<file path="src/rtl/k007232_mc_pcm_if.sv">
// Register-bus, sample-ROM and audio-output signals of k007232_mc_pcm.
// master = CPU/ROM/DAC side, slave = the PCM player.
interface k007232_mc_pcm_if #(
    parameter int NCH = 4,
    parameter int AW  = 20
);
    logic                       i_CEN;
    logic                       i_WR;
    logic [$clog2(NCH*8)-1:0]   i_ADDR;
    logic [7:0]                 i_DB;
    logic [7:0]                 i_ROM;
    logic [AW-1:0]              o_SA;
    logic [$clog2(NCH)-1:0]     o_SA_CH;
    logic [NCH*7-1:0]           o_SD;
    logic [NCH-1:0]             o_BUSY;
    logic                       o_IRQ;

    modport master (
        output i_CEN, i_WR, i_ADDR, i_DB, i_ROM,
        input  o_SA, o_SA_CH, o_SD, o_BUSY, o_IRQ
    );

    modport slave (
        input  i_CEN, i_WR, i_ADDR, i_DB, i_ROM,
        output o_SA, o_SA_CH, o_SD, o_BUSY, o_IRQ
    );
endinterface

</file>
<file path="src/rtl/k007232_mc_pcm.sv">
// NCH-channel 8-bit PCM player sharing one sample ROM through round-robin slots.
// Define K007232_MC_IRQ_EN to enable the end-of-sample interrupt (o_IRQ tied low otherwise).
module k007232_mc_pcm #(
    parameter int NCH = 4,
    parameter int AW  = 20,
    parameter int PW  = 12
) (
    input  logic             mclk,
    input  logic             i_RST,
    k007232_mc_pcm_if.slave  bus
);
    localparam int SW = $clog2(NCH);
    localparam int AD = $clog2(NCH*8);

    typedef enum logic [2:0] {
        REG_RLD_LO = 3'd0,
        REG_RLD_HI = 3'd1,
        REG_ST_LO  = 3'd2,
        REG_ST_MID = 3'd3,
        REG_ST_HI  = 3'd4,
        REG_TRIG   = 3'd5,
        REG_LOOP   = 3'd6,
        REG_KOFF   = 3'd7
    } reg_e;

    logic [PW-1:0]  r_reload [NCH];
    logic [PW-1:0]  r_pre    [NCH];
    logic [AW-1:0]  r_start  [NCH];
    logic [AW-1:0]  r_addr   [NCH];
    logic [6:0]     r_sd     [NCH];
    logic [NCH-1:0] r_loop;
    logic [NCH-1:0] r_active;
    logic [SW-1:0]  r_slot;

    logic [SW-1:0]  w_wr_ch;
    reg_e           w_wr_reg;
    logic           w_wr_hit;
    logic [NCH-1:0] w_sel;
    logic [NCH-1:0] w_trig;
    logic [NCH-1:0] w_koff;
    logic [NCH-1:0] w_eos;
    logic           w_marker;

    // Register decode and per-channel end-of-slot qualifier.
    always_comb begin
        w_wr_ch  = bus.i_ADDR[AD-1:3];
        w_wr_reg = reg_e'(bus.i_ADDR[2:0]);
        w_wr_hit = bus.i_WR && (32'(w_wr_ch) < NCH);
        w_marker = bus.i_ROM[7];
        for (int c = 0; c < NCH; c++) begin
            w_sel[c]  = w_wr_hit && (w_wr_ch == SW'(c));
            w_trig[c] = w_sel[c] && (w_wr_reg == REG_TRIG);
            w_koff[c] = w_sel[c] && (w_wr_reg == REG_KOFF);
            w_eos[c]  = bus.i_CEN && r_active[c] && (r_slot == SW'(c));
        end
    end

    // NOTE: sequential state uses non-blocking assignments so every register samples pre-edge values.
    always_ff @(posedge mclk) begin
        if (i_RST) begin
            r_slot <= '0;
        end else if (bus.i_CEN) begin
            r_slot <= (r_slot == SW'(NCH-1)) ? '0 : r_slot + 1'b1;
        end
    end

    always_ff @(posedge mclk) begin
        if (i_RST) begin
            r_loop   <= '0;
            r_active <= '0;
            // NOTE: these arrays are per-channel flops, not RAM, so resetting them is legal and intended.
            for (int c = 0; c < NCH; c++) begin
                r_reload[c] <= '0;
                r_pre[c]    <= '0;
                r_start[c]  <= '0;
                r_addr[c]   <= '0;
                r_sd[c]     <= '0;
            end
        end else begin
            for (int c = 0; c < NCH; c++) begin
                if (w_sel[c]) begin
                    case (w_wr_reg)
                        REG_RLD_LO: r_reload[c][7:0]     <= bus.i_DB;
                        REG_RLD_HI: r_reload[c][PW-1:8]  <= bus.i_DB[PW-9:0];
                        REG_ST_LO:  r_start[c][7:0]      <= bus.i_DB;
                        REG_ST_MID: r_start[c][15:8]     <= bus.i_DB;
                        REG_ST_HI:  r_start[c][AW-1:16]  <= bus.i_DB[AW-17:0];
                        REG_LOOP:   r_loop[c]            <= bus.i_DB[0];
                        default:    ;
                    endcase
                end

                // A trigger or key-off on this channel replaces its slot processing entirely.
                if (w_trig[c]) begin
                    r_active[c] <= 1'b1;
                    r_addr[c]   <= r_start[c];
                    r_pre[c]    <= r_reload[c];
                end else if (w_koff[c]) begin
                    r_active[c] <= 1'b0;
                end else if (w_eos[c]) begin
                    if (w_marker) begin
                        if (r_loop[c]) begin
                            r_addr[c] <= r_start[c];
                            r_pre[c]  <= r_reload[c];
                        end else begin
                            r_active[c] <= 1'b0;
                        end
                    end else begin
                        r_sd[c] <= bus.i_ROM[6:0];
                        if (&r_pre[c]) begin
                            r_pre[c]  <= r_reload[c];
                            r_addr[c] <= r_addr[c] + 1'b1;
                        end else begin
                            r_pre[c]  <= r_pre[c] + 1'b1;
                        end
                    end
                end
            end
        end
    end

`ifdef K007232_MC_IRQ_EN
    logic [NCH-1:0] r_pend;
    logic           r_irq;

    always_ff @(posedge mclk) begin
        if (i_RST) begin
            r_pend <= '0;
            r_irq  <= 1'b0;
        end else begin
            for (int c = 0; c < NCH; c++) begin
                if (w_trig[c] || w_koff[c]) begin
                    r_pend[c] <= 1'b0;
                end else if (w_eos[c] && w_marker && !r_loop[c]) begin
                    r_pend[c] <= 1'b1;
                end
            end
            r_irq <= |r_pend;
        end
    end

    assign bus.o_IRQ = r_irq;
`else
    assign bus.o_IRQ = 1'b0;
`endif

    assign bus.o_SA    = r_addr[r_slot];
    assign bus.o_SA_CH = r_slot;
    assign bus.o_BUSY  = r_active;

    for (genvar g = 0; g < NCH; g++) begin : g_sd
        assign bus.o_SD[g*7 +: 7] = r_sd[g];
    end
endmodule

</file>
<file path="src/flat_wrapper.sv">
// flat-port wrapper written by rule: the top's interface ports become plain ports
module k007232_mc_pcm_flat 
#(
    parameter int NCH = 4,
    parameter int AW  = 20,
    parameter int PW  = 12
)
  (mclk, i_RST, bus_i_CEN, bus_i_WR, bus_i_ADDR, bus_i_DB, bus_i_ROM, bus_o_SA, bus_o_SA_CH, bus_o_SD, bus_o_BUSY, bus_o_IRQ);
  k007232_mc_pcm_if #(.NCH(NCH), .AW(AW)) bus_i ();
  input  logic mclk;
  input  logic i_RST;
  input wire logic [$bits(bus_i.i_CEN)-1:0] bus_i_CEN;
  input wire logic [$bits(bus_i.i_WR)-1:0] bus_i_WR;
  input wire logic [$bits(bus_i.i_ADDR)-1:0] bus_i_ADDR;
  input wire logic [$bits(bus_i.i_DB)-1:0] bus_i_DB;
  input wire logic [$bits(bus_i.i_ROM)-1:0] bus_i_ROM;
  output wire logic [$bits(bus_i.o_SA)-1:0] bus_o_SA;
  output wire logic [$bits(bus_i.o_SA_CH)-1:0] bus_o_SA_CH;
  output wire logic [$bits(bus_i.o_SD)-1:0] bus_o_SD;
  output wire logic [$bits(bus_i.o_BUSY)-1:0] bus_o_BUSY;
  output wire logic [$bits(bus_i.o_IRQ)-1:0] bus_o_IRQ;
  assign bus_i.i_CEN = bus_i_CEN;
  assign bus_i.i_WR = bus_i_WR;
  assign bus_i.i_ADDR = bus_i_ADDR;
  assign bus_i.i_DB = bus_i_DB;
  assign bus_i.i_ROM = bus_i_ROM;
  assign bus_o_SA = bus_i.o_SA;
  assign bus_o_SA_CH = bus_i.o_SA_CH;
  assign bus_o_SD = bus_i.o_SD;
  assign bus_o_BUSY = bus_i.o_BUSY;
  assign bus_o_IRQ = bus_i.o_IRQ;
  k007232_mc_pcm #(.NCH(NCH), .AW(AW), .PW(PW)) u_core (.mclk(mclk), .i_RST(i_RST), .bus(bus_i));
endmodule
</file>
<file path="config.mk">
export PLATFORM = ihp-sg13g2
export DESIGN_NAME = k007232_mc_pcm_flat
export DESIGN_NICKNAME = d
export VERILOG_FILES = /design/src/rtl/k007232_mc_pcm_if.sv /design/src/rtl/k007232_mc_pcm.sv /design/src/flat_wrapper.sv
export SDC_FILE = /design/constraint.sdc
export NUM_CORES = 1
export LEC_CHECK = 0
export ABC_CLOCK_PERIOD_IN_PS = 3700
export BUFFER_PORTS_ARGS = -buffer_cell sg13g2_buf_2
export CORE_ASPECT_RATIO = 0.6
export CORE_MARGIN = 17
export CORE_UTILIZATION = 55
export CTS_CLUSTER_DIAMETER = 80
export CTS_CLUSTER_SIZE = 4
export DETAILED_ROUTE_END_ITERATION = 6
export GPL_TIMING_DRIVEN = 0
export PLACE_DENSITY = 0.86
export REMOVE_ABC_BUFFERS = 1
export SLEW_MARGIN = 40
export SYNTH_ARGS = -nofsm -noshare
export SYNTH_HDL_FRONTEND = slang
export SYNTH_SLANG_ARGS = --single-unit
</file>
<file path="constraint.sdc">
create_clock -name mclk -period 3.7 [get_ports mclk]
set_input_delay 0.37 -clock mclk [delete_from_list [all_inputs] [get_ports mclk]]
set_output_delay 0.37 -clock mclk [all_outputs]
set_load 0.005 [all_outputs]
</file>
==> impl_metrics.py, run 1 <==
metrics = {
    "drt": {
        "vias": 15600,
        "ant_nets": 0,
        "drc_errors": 0,
        "drtIter0Drc": 1353,
        "wirelength_metal2_um": 34500,
        "post_drt_wl_per_cell_um": 31.2,
        "detail_route.vias_per_cell": 6.57,
        "metal4RoutedLength_um": 5880,
        "number_of_iterations_in_the_first_detailed_routing_pass": 5,
        "routed_wirelength_um": 73800,
        "dr_wl_metal3_um": 33200,
    },
    "timing": {
        "number_of_max_fanout_violations_in_the_final_report": 1,
        "worst_clock_skew_ns": 0.0151,
        "worstMarginPinSlew_ns": 0.667,
        "setup_viol": 0,
        "fmax_ghz": 0.364,
        "period_share": 0.743,
        "slew_violations": 0,
        "finalWorstSetupSlack_ns": 0.952,
        "unrepaired_setup_endpoints_after_global_routing": "no",
        "final.min_clock_period_ns": 2.75,
        "number_of_hold_slack_violations_in_the_final_timing_report": 0,
        "max_slew_margin_vs_limit": 0.734,
    },
    "worst_setup_path": {
        "critical_path_required_ns": 3.88,
        "setup.worst_path.class": "in -> reg",
        "setup.worst_path.start_class": "input port",
        "timing.critical_path.fanout_max": 8,
        "arrival_ns": 2.93,
        "worstSetupEndpointType": "flop",
    },
    "pwr": {
        "sequentialPowerShare": 0.447,
        "pwr-share-comb": 0.025,
        "p_sw_uw": 1560,
        "power.internal_uw": 8230,
        "worst_ir_drop_vdd_mv": 5.90,
        "static-leakage-power_uw": 1.37,
        "clkPwrFrac": 0.528,
        "power.density_cell_area_nw_per_um2": 268,
        "power_switching_share": 0.159,
    },
    "place": {
        "gp_congestion": 0.483,
        "place_hpwl_um": 53700,
        "preCtsSetupSlack_ns": 0.720,
        "io_buffers": 78,
    },
    "layout": {
        "final-seq-area_um2": 14500,
        "layout.core_utilization": 0.675,
        "syn2layout_area_growth_pct": 19.0,
        "drive_gt1_frac": 0.0828,
        "fill_cells": 2407,
        "nets": 2389,
        "number_of_diodes_added_for_antenna_fixing": 0,
        "multi_input_comb_area_um2": 13300,
    },
    "clock_network": {
        "cts-htree-levels": 4,
        "max-clock-path-buffers": 3,
        "clock-sinks": 296,
        "post_cts_sizing_count": 0,
        "cts_tree": "done",
        "hold_buffers": 0,
        "cts_setup_buffers": 0,
        "numCtsBuffers": 91,
        "worst_skew_pair.late_latency_ns": 0.32,
        "path_clk_slew_ns": 0.02,
        "cts_root_buffer": "sg13g2_buf_16",
    },
    "die": {
        "n_tap_cell": 0,
        "die_h_um": 217,
        "fp.dieW_um": 339,
        "io-pin-count": 80,
        "fp.coreArea_um2": 54100,
        "standard_cell_rows": 47,
        "start_util": 0.567,
        "design.die.area_um2": 73500,
    },
    "yosys": {
        "synth_area_leaders": "sg13g2_dfrbpq_1 (47%), sg13g2_nand2_1 (9.4%), sg13g2_o21ai_1 (7.0%), sg13g2_buf_1 (3.0%), sg13g2_a21oi_1 (3.0%)",
        "yosys_warnings": 1,
        "yosys.cell_count.top_type": "sg13g2_nand2_1",
        "synth.cells.most_frequent": "sg13g2_nand2_1 (397), sg13g2_dfrbpq_1 (296), sg13g2_o21ai_1 (236)",
        "synth_area_per_cell_um2": 15.2,
        "postSynth.topFlopCell": "sg13g2_dfrbpq_1",
        "synth_seq_cells": 296,
        "yosys.area.top_type_share": 0.473,
        "synthesized_netlist_cell_count": 2012,
        "yosys.cell_types.count": 37,
        "netlist.top_cell.by_area": "sg13g2_dfrbpq_1",
        "synth.yosys.seq_area_share": 0.473,
        "syn_area_um2": 30700,
    },
    "global_routing": {
        "grt_pass1_vias": 14800,
        "remaining_overflow_grt": 0,
        "track_usage": 0.128,
        "pin_count_of_the_biggest_net_entering_global_routing": 17,
        "grt_pass1_wl_um": 111000,
        "initial_antenna_violation_count": 0,
    },
    "worst_hold_path": {
        "hold_path.class": "in -> reg",
    },
    "status": {
        "failing_checks": "fanout limit",
        "outcome": "finished with violations",
    },
    "flow_run": {
        "timing.max_cap.violations": 0,
    },
}
==> cells in the final DEF, fill, tap and decap left out, drive strengths merged, types with 55 or more instances in the layout <==
master,count
nor2b,59
a22oi,55
nand2,397
o21ai,236
dfrbpq,296
nand3,72
tiehi,296
nor2,104
nor3,71
buf,334
inv,62
a21oi,104
==> per-layer routing <==
layer   vias to the layer above  share of wire  track usage
Metal5                        -         0.0035            0
Metal4                       29          0.080       0.0128
Metal3                      903           0.45        0.207
Metal2                     7213           0.47        0.302
Metal1                     7416              -            -
==> registers in the layout (all words and copies together), names as in the netlist, named ones only <==
name,cells
u_core.r_start,80
u_core.r_reload,48
u_core.bus.o_SA_CH,2
u_core.r_loop,4
u_core.r_sd,28
u_core.r_addr,80
u_core.r_pre,48
u_core.bus.o_BUSY,4
==> stage by stage <==
| stage | total power [µW] | instances | instance area [µm²] | hold WS [ns] | setup TNS, ns |
|---|---|---|---|---|---|
| finish | 9790 | 2368 | 36500 | 0.232 | 0 |
| global route | 9950 | 2368 | 36500 | 0.189 | 0 |
| CTS | 9770 | 2368 | 36500 | 0.202 | 0 |
| detailed placement | 4630 | 2271 | 32100 | 0.279 | 0 |
| global placement | 4600 | 2112 | 31000 | 0.272 | -79.79 |
| floorplan | 4530 | 2034 | 30200 | 0.261 | 0 |
==> kinds of logic after synthesis <==
kind of cell / Yosys count / share of synthesized area
AOI/OAI and AO/OA: 426 / 0.134
xor gates and xnor gates: 2 / 0.000947
buffers and inverters: 335 / 0.0947
DFF: 296 / 0.473
muxes: 62 / 0.0497
other: 2 / 0.000473
and+or+nand+nor: 889 / 0.248
==> power groups by stage <==
stage          Sequential, µW  Clock, µW  Combinational (µW)
2_1_floorplan            4410          0                 119
3_3_place_gp             4410          0                 193
3_5_place_dp             4400          0                 234
4_1_cts                  4370       5160                 237
5_1_grt                  4370       5310                 267
6_report                 4370       5170                 248
==> final cells by class <==
cell class / instances / area share
flip-flops and latches: 296 / 0.397
inverters: 62 / 0.00924
clock buffers: 97 / 0.121
repair buffers: 237 / 0.0510
multi-input cells: 1379 / 0.363
tie cells: 297 / 0.0590
==> final timing paths <==
| kind | start | to | slack (ns) | cells after the start |
|---|---|---|---|---|
| setup / recovery | i_RST | u_core.r_addr[2][5] | 0.95 | 15 |
| setup reg to reg | u_core.r_pre[1][2] | u_core.r_pre[1][7] | 1.43 | 6 |
| hold reg to reg | u_core.r_start[0][74] | u_core.r_addr[3][14] | 0.29 | 2 |
| hold / removal | bus_i_ROM[0] | u_core.r_sd[0][7] | 0.23 | 3 |
==> worst max-delay path, cell delays in order <==
cell and delay (ns):
sg13g2_buf_2 0.10, sg13g2_buf_1 0.20, sg13g2_buf_1 0.18, sg13g2_buf_1 0.19, sg13g2_inv_1 0.06, sg13g2_buf_1 0.19, sg13g2_buf_1 0.26, sg13g2_buf_1 0.23
sg13g2_o21ai_1 0.11, sg13g2_a21oi_1 0.19, sg13g2_and2_1 0.14, sg13g2_buf_1 0.23, sg13g2_buf_1 0.28, sg13g2_a21oi_1 0.09, sg13g2_o21ai_1 0.10
(Power assumes the default switching activity.)
==> run 2, diff against run 1 <==
ABC_CLOCK_PERIOD_IN_PS = 2300   (was 3700)
PLACE_DENSITY = 0.89   (was 0.86)
clock period = 2.3 ns   (was 3.7 ns; I/O delays follow)
==> run 2 against run 1 <==
The run still ends with fanout limit unresolved. Setup slack got worse by 0.85 ns. Global-route usage increased by 0.30 points. First-iteration DRC count increased by 13%. Core utilization barely moved. Critical path type unchanged. Largest cell class unchanged. Largest power group unchanged.
==> impl_metrics.py, run 2 (synthesis results as in run 1) <==
metrics = {
    "layout": {
        "fill_cells": 2387,
        "syn2layout_area_growth_pct": 19.1,
        "reg_top3": "u_core.r_addr x80, u_core.r_start x80",
        "drive_gt1_frac": 0.0845,
        "multi_input_comb_area_um2": 13300,
        "nets": 2389,
        "final_cell_mix": "sg13g2_nand2_1 (397), sg13g2_dfrbpq_1 (296), sg13g2_tiehi (296), sg13g2_o21ai_1 (236), sg13g2_buf_1 (156)",
        "number_of_diodes_added_for_antenna_fixing": 0,
        "final-seq-area_um2": 14500,
        "final_common_cell": "sg13g2_nand2_1",
    },
    "drt": {
        "metal4RoutedLength_um": 7200,
        "drtIter0Drc": 1532,
        "ant_nets": 0,
        "drc_errors": 0,
        "number_of_iterations_in_the_first_detailed_routing_pass": 7,
        "detail_route.vias_per_cell": 6.71,
        "post_drt_wl_per_cell_um": 32.0,
        "routed_wirelength_um": 75900,
        "dr_wl_metal3_um": 33500,
        "wirelength_metal2_um": 34600,
        "vias": 15900,
    },
    "die": {
        "io-pin-count": 80,
        "start_util": 0.567,
        "die_h_um": 217,
        "fp.dieW_um": 339,
        "design.die.area_um2": 73500,
        "n_tap_cell": 0,
        "fp.coreArea_um2": 54100,
        "standard_cell_rows": 47,
    },
    "timing": {
        "fmax_ghz": 0.455,
        "hold-worst-slack_ns": 0.0984,
        "worstMarginPinSlew_ns": 0.639,
        "worst_clock_skew_ns": 0.0106,
        "final.min_clock_period_ns": 2.20,
        "unrepaired_setup_endpoints_after_global_routing": "no",
        "period_share": 0.955,
        "max_slew_margin_vs_limit": 0.745,
        "setup_viol": 0,
        "number_of_max_fanout_violations_in_the_final_report": 1,
        "number_of_hold_slack_violations_in_the_final_timing_report": 0,
        "slew_violations": 0,
    },
    "global_routing": {
        "track_usage": 0.131,
        "grt_pass1_wl_um": 113000,
        "remaining_overflow_grt": 0,
        "grt_pass1_vias": 15200,
        "initial_antenna_violation_count": 0,
        "pin_count_of_the_biggest_net_entering_global_routing": 17,
    },
    "pwr": {
        "power.density_cell_area_nw_per_um2": 431,
        "worst_ir_drop_vdd_mv": 8.86,
        "fin_total_pwr_uw": 15800,
        "static-leakage-power_uw": 1.37,
    },
    "place": {
        "gp_congestion": 0.492,
        "io_buffers": 78,
        "place_hpwl_um": 53500,
    },
    "clock_network": {
        "path_clk_slew_ns": 0.02,
        "cts_tree": "done",
        "clock-sinks": 296,
        "max-clock-path-buffers": 3,
        "cts_root_buffer": "sg13g2_buf_16",
        "hold_buffers": 0,
        "numCtsBuffers": 91,
        "cts-htree-levels": 4,
        "worst_skew_pair.late_latency_ns": 0.32,
    },
    "flow_run": {
        "timing.max_cap.violations": 0,
    },
    "worst_setup_path": {
        "worstSetupEndpointType": "flop",
        "timing.critical_path.fanout_max": 8,
        "setup.worst_path.start_class": "input port",
        "critical_path_required_ns": 2.49,
        "setup.reg_to_reg.worst_slack_ns": 0.17,
        "setup.worst_path.class": "in -> reg",
        "arrival_ns": 2.39,
    },
    "worst_hold_path": {
        "hold_path.class": "in -> reg",
    },
    "status": {
        "failing_checks": "fanout limit",
        "outcome": "finished with violations",
    },
}
## run 2: cell types whose count changed in the layout (fill, tap and decap cells not counted)
cell	previous run	this run
sg13g2_inv_1	62	61
sg13g2_buf_4	0	1
sg13g2_buf_2	78	80
sg13g2_inv_2	0	1
sg13g2_buf_1	159	156
## run 2: cell type report
| type | count | area share |
|---|---|---|
| timing repair buffer | 237 | 0.0513 |
| tie | 297 | 0.0590 |
| inverter | 62 | 0.00929 |
| multi-input combinational | 1379 | 0.363 |
| clock buffer | 97 | 0.120 |
| sequential | 296 | 0.397 |
## run 2: repair_timing
item,CTS,global route
hold endpoints to repair,0,0
setup buffers,2,2
pin swaps,1,2
gates resized for setup,1,1
endpoints found under the setup margin,9,13
## run 2: routing by layer
layer   GRT usage  share of wire
Metal4     0.0149          0.095
Metal5   0.000596         0.0062
Metal2      0.310           0.46
Metal3      0.209           0.44
## run 2: worst paths after layout
kind / from / end / cells past startpoint
worst max-delay path: i_RST / u_core.r_addr[2][10] / 12
worst min-delay path: bus_i_ROM[1] / u_core.r_sd[0][22] / 3
worst max register to register: u_core.bus.o_SA_CH[0] / u_core.r_addr[0][12] / 9
worst min register to register: u_core.r_start[0][32] / u_core.r_addr[1][12] / 2
## run 2: metrics by stage
stage / TNS (ns) / cell area (µm²) / setup WS, ns / cells / util
floorplan: -10.52 / 30200 / -0.495 / 2034 / -
global placement: -339.51 / 31000 / -2.73 / 2112 / 0.573
detailed placement: -10.91 / 32100 / -0.379 / 2268 / 0.593
CTS: 0 / 36500 / 0.0872 / 2366 / 0.675
global route: 0 / 36500 / 0.0381 / 2368 / 0.676
finish: 0 / 36500 / 0.104 / 2368 / 0.676
## run 2: critical path, cell delays in order
cell and delay (ns):
sg13g2_buf_2 0.10, sg13g2_buf_1 0.20, sg13g2_buf_1 0.19, sg13g2_inv_2 0.20, sg13g2_buf_1 0.22, sg13g2_o21ai_1 0.13
sg13g2_a21oi_1 0.24, sg13g2_and2_1 0.27, sg13g2_buf_2 0.20, sg13g2_buf_1 0.22, sg13g2_o21ai_1 0.13, sg13g2_nand2_1 0.06
## run 2: where the power goes
part | internal (µW) | switching [µW] | total [µW]
Clock | 6100 | 2220 | 8320
Combinational | 120 | 284 | 405
Sequential | 7020 | 13.5 | 7030
Total | 13200 | 2520 | 15800
==> run 3, diff against run 2 <==
ABC_AREA = 0   (was unset)
SETUP_SLACK_MARGIN = 0.4   (was unset)
==> run 3 against run 2 <==
The run still ends with fanout limit unresolved. Sequential share of layout area down 0.60 points. Largest power group unchanged. Sequential power about the same. Critical path type is now reg -> reg. Combinational power rose by 3%. Setup slack better by 0.19 ns. Global-route usage rose by 0.20 points.
==> impl_metrics.py, run 3 (synthesis results as in run 1) <==
metrics = {
    "status": {
        "outcome": "finished with violations",
        "failing_checks": "fanout limit",
    },
    "layout": {
        "drive_gt1_frac": 0.107,
        "reg_top3": "u_core.r_addr x80, u_core.r_start x80",
        "stdcell_count": 2421,
        "final_common_cell": "sg13g2_nand2_1",
        "number_of_diodes_added_for_antenna_fixing": 0,
        "nets": 2442,
        "final_cell_mix": "sg13g2_nand2_1 (394), sg13g2_tiehi (296), sg13g2_dfrbpq_1 (292), sg13g2_o21ai_1 (236), sg13g2_buf_1 (166)",
        "syn2layout_area_growth_pct": 21.0,
    },
    "global_routing": {
        "grt-busiest-layer": "Metal2",
        "metal4_track_demand_over_resource_in_global_routing": 0.0164,
        "grt_pass1_vias": 15300,
        "metal2_usage": 0.316,
        "grtUsagemetal3": 0.210,
        "initial_antenna_violation_count": 0,
        "remaining_overflow_grt": 0,
        "track_usage": 0.133,
        "grt_pass1_wl_um": 115000,
        "pin_count_of_the_biggest_net_entering_global_routing": 17,
    },
    "pwr": {
        "power_switching_share": 0.161,
        "power.density_cell_area_nw_per_um2": 426,
        "fin_total_pwr_uw": 15800,
        "clkPwrFrac": 0.528,
        "pwr-share-comb": 0.027,
        "p_sw_uw": 2550,
        "sequentialPowerShare": 0.445,
        "worst_ir_drop_vdd_mv": 8.80,
        "power.internal_uw": 13200,
        "static-leakage-power_uw": 1.35,
    },
    "clock_network": {
        "clock-sinks": 296,
        "cts-htree-levels": 4,
        "cts_root_buffer": "sg13g2_buf_16",
        "max-clock-path-buffers": 3,
        "worst_skew_pair.late_latency_ns": 0.32,
        "hold_buffers": 0,
        "path_clk_slew_ns": 0.02,
        "numCtsBuffers": 91,
        "cts_tree": "done",
    },
    "drt": {
        "detail_route.vias_per_cell": 6.72,
        "drc_errors": 0,
        "drtIter0Drc": 1601,
        "routed_wirelength_um": 78200,
        "vias": 16300,
        "number_of_iterations_in_the_first_detailed_routing_pass": 5,
        "dr_wl_metal3_um": 34000,
        "post_drt_wl_per_cell_um": 32.3,
        "wirelength_metal2_um": 35500,
        "metal4RoutedLength_um": 8220,
        "ant_nets": 0,
    },
    "worst_hold_path": {
        "hold_path.class": "in -> reg",
        "hold_path.startpoint": "bus_i_ROM[1]",
        "worstHoldEndpoint": "u_core.r_sd[0][22]",
        "worst_hold_path.num_cells": 3,
    },
    "worst_setup_path": {
        "rr_startpoint": "u_core.r_pre[3][2]",
        "cpMostUsedCell": "sg13g2_buf_1",
        "worstSetupEndpointType": "flop",
        "critical_path.slowest_cell": "sg13g2_dfrbpq_2",
        "critical_path_required_ns": 2.49,
        "arrival_ns": 2.20,
        "reg2regPathDepth": 19,
        "critPathMaxStageDelay_ns": 0.19,
        "setup.reg_to_reg.worst_slack_ns": 0.30,
        "worst_r2r_endpoint": "u_core.r_pre[3][1]",
        "worstPathCellList": "nand4_1 -> buf_4 -> nor4_2 -> buf_1 -> buf_1 -> buf_1 -> buf_1 -> buf_1 -> buf_1 -> buf_1 -> buf_2 -> buf_1 -> buf_1 -> buf_2 -> buf_2 -> nor3_2 -> nor2b_2 -> o21ai_1 -> nand2_1",
        "setup.worst_path.class": "reg -> reg",
        "critPathBufInv": 13,
        "timing.critical_path.fanout_max": 4,
        "path_delay_family": "buffers and inverters",
        "setup.worst_path.start_class": "flop",
    },
    "timing": {
        "period_share": 0.872,
        "number_of_hold_slack_violations_in_the_final_timing_report": 0,
        "unrepaired_setup_endpoints_after_global_routing": "yes",
        "number_of_max_fanout_violations_in_the_final_report": 1,
        "worstMarginPinSlew_ns": 0.615,
        "max_slew_margin_vs_limit": 0.755,
        "fmax_ghz": 0.499,
        "setup_viol": 0,
        "slew_violations": 0,
        "final.min_clock_period_ns": 2.00,
        "worst_clock_skew_ns": 0.00895,
        "hold-worst-slack_ns": 0.0961,
    },
    "place": {
        "gp_congestion": 0.492,
        "place_hpwl_um": 53500,
        "io_buffers": 78,
        "place_inst": 2268,
    },
    "die": {
        "n_tap_cell": 0,
        "start_util": 0.567,
        "fp.coreArea_um2": 54100,
        "fp.dieW_um": 339,
        "die_h_um": 217,
        "io-pin-count": 80,
        "design.die.area_um2": 73500,
        "standard_cell_rows": 47,
    },
    "flow_run": {
        "timing.max_cap.violations": 0,
    },
}
## run 3: area by class of cell
type                            instances  area [µm²]
Inverter                               62         337
Sequential cell                       296       14500
Fill cell                            2312       17000
Timing Repair Buffer                  290        2380
Tie cell                              297        2160
Clock buffer                           97        4400
Multi-Input combinational cell       1379       13300
## run 3: through the flow
stage | area [µm²] | TNS [ns] | util | setup WS [ns]
after global routing | 37100 | 0 | 0.686 | 0.174
after floorplan | 30200 | -10.52 | - | -0.495
final | 37100 | 0 | 0.686 | 0.295
after CTS | 36700 | 0 | 0.679 | 0.402
after detailed placement | 32100 | -10.91 | 0.593 | -0.379
after global placement | 31000 | -339.51 | 0.573 | -2.73
## run 3: worst max-delay path by stage
stage	startpoint	to	slack [ns]	cells past startpoint
floorplan	i_RST	u_core.r_pre[3][8]	-0.49	6
global placement	i_RST	u_core.r_pre[3][0]	-2.73	7
detailed placement	i_RST	u_core.r_addr[2][5]	-0.38	13
CTS	i_RST	u_core.r_pre[3][2]	0.40	13
global route	u_core.r_pre[3][2]	u_core.r_pre[3][0]	0.17	19
finish	u_core.r_pre[3][2]	u_core.r_pre[3][1]	0.30	19
## run 3: power groups by stage
stage                     Sequential, µW  Combinational, µW  Clock, µW
after floorplan                     7090                192          0
after CTS                           7030                386       8310
after global routing                7030                448       8540
final                               7030                419       8340
after global placement              7100                308          0
after detailed placement            7080                375          0
## run 3: per-layer routing
metal | vias to the layer above | share of wire
Metal4 | 47 | 0.11
Metal3 | 1223 | 0.44
Metal1 | 7532 | -
Metal5 | - | 0.0057
Metal2 | 7460 | 0.45
## run 3: repair_timing
action                     in CTS  in global routing
setup buffers                  24                 32
pin swaps                      10                 18
resized for setup              21                 35
setup endpoints to repair     100                114
## run 3: worst register-to-register path: stages, from the launching register on
cell	delay (ns)
sg13g2_dfrbpq_2	0.19
sg13g2_nand4_1	0.17
sg13g2_buf_4	0.14
sg13g2_nor4_2	0.19
sg13g2_buf_1	0.11
sg13g2_buf_1	0.07
sg13g2_buf_1	0.07
sg13g2_buf_1	0.07
sg13g2_buf_1	0.07
sg13g2_buf_1	0.06
sg13g2_buf_1	0.07
sg13g2_buf_2	0.08
sg13g2_buf_1	0.07
sg13g2_buf_1	0.06
sg13g2_buf_2	0.07
sg13g2_buf_2	0.08
sg13g2_nor3_2	0.06
sg13g2_nor2b_2	0.11
sg13g2_o21ai_1	0.09
sg13g2_nand2_1	0.06
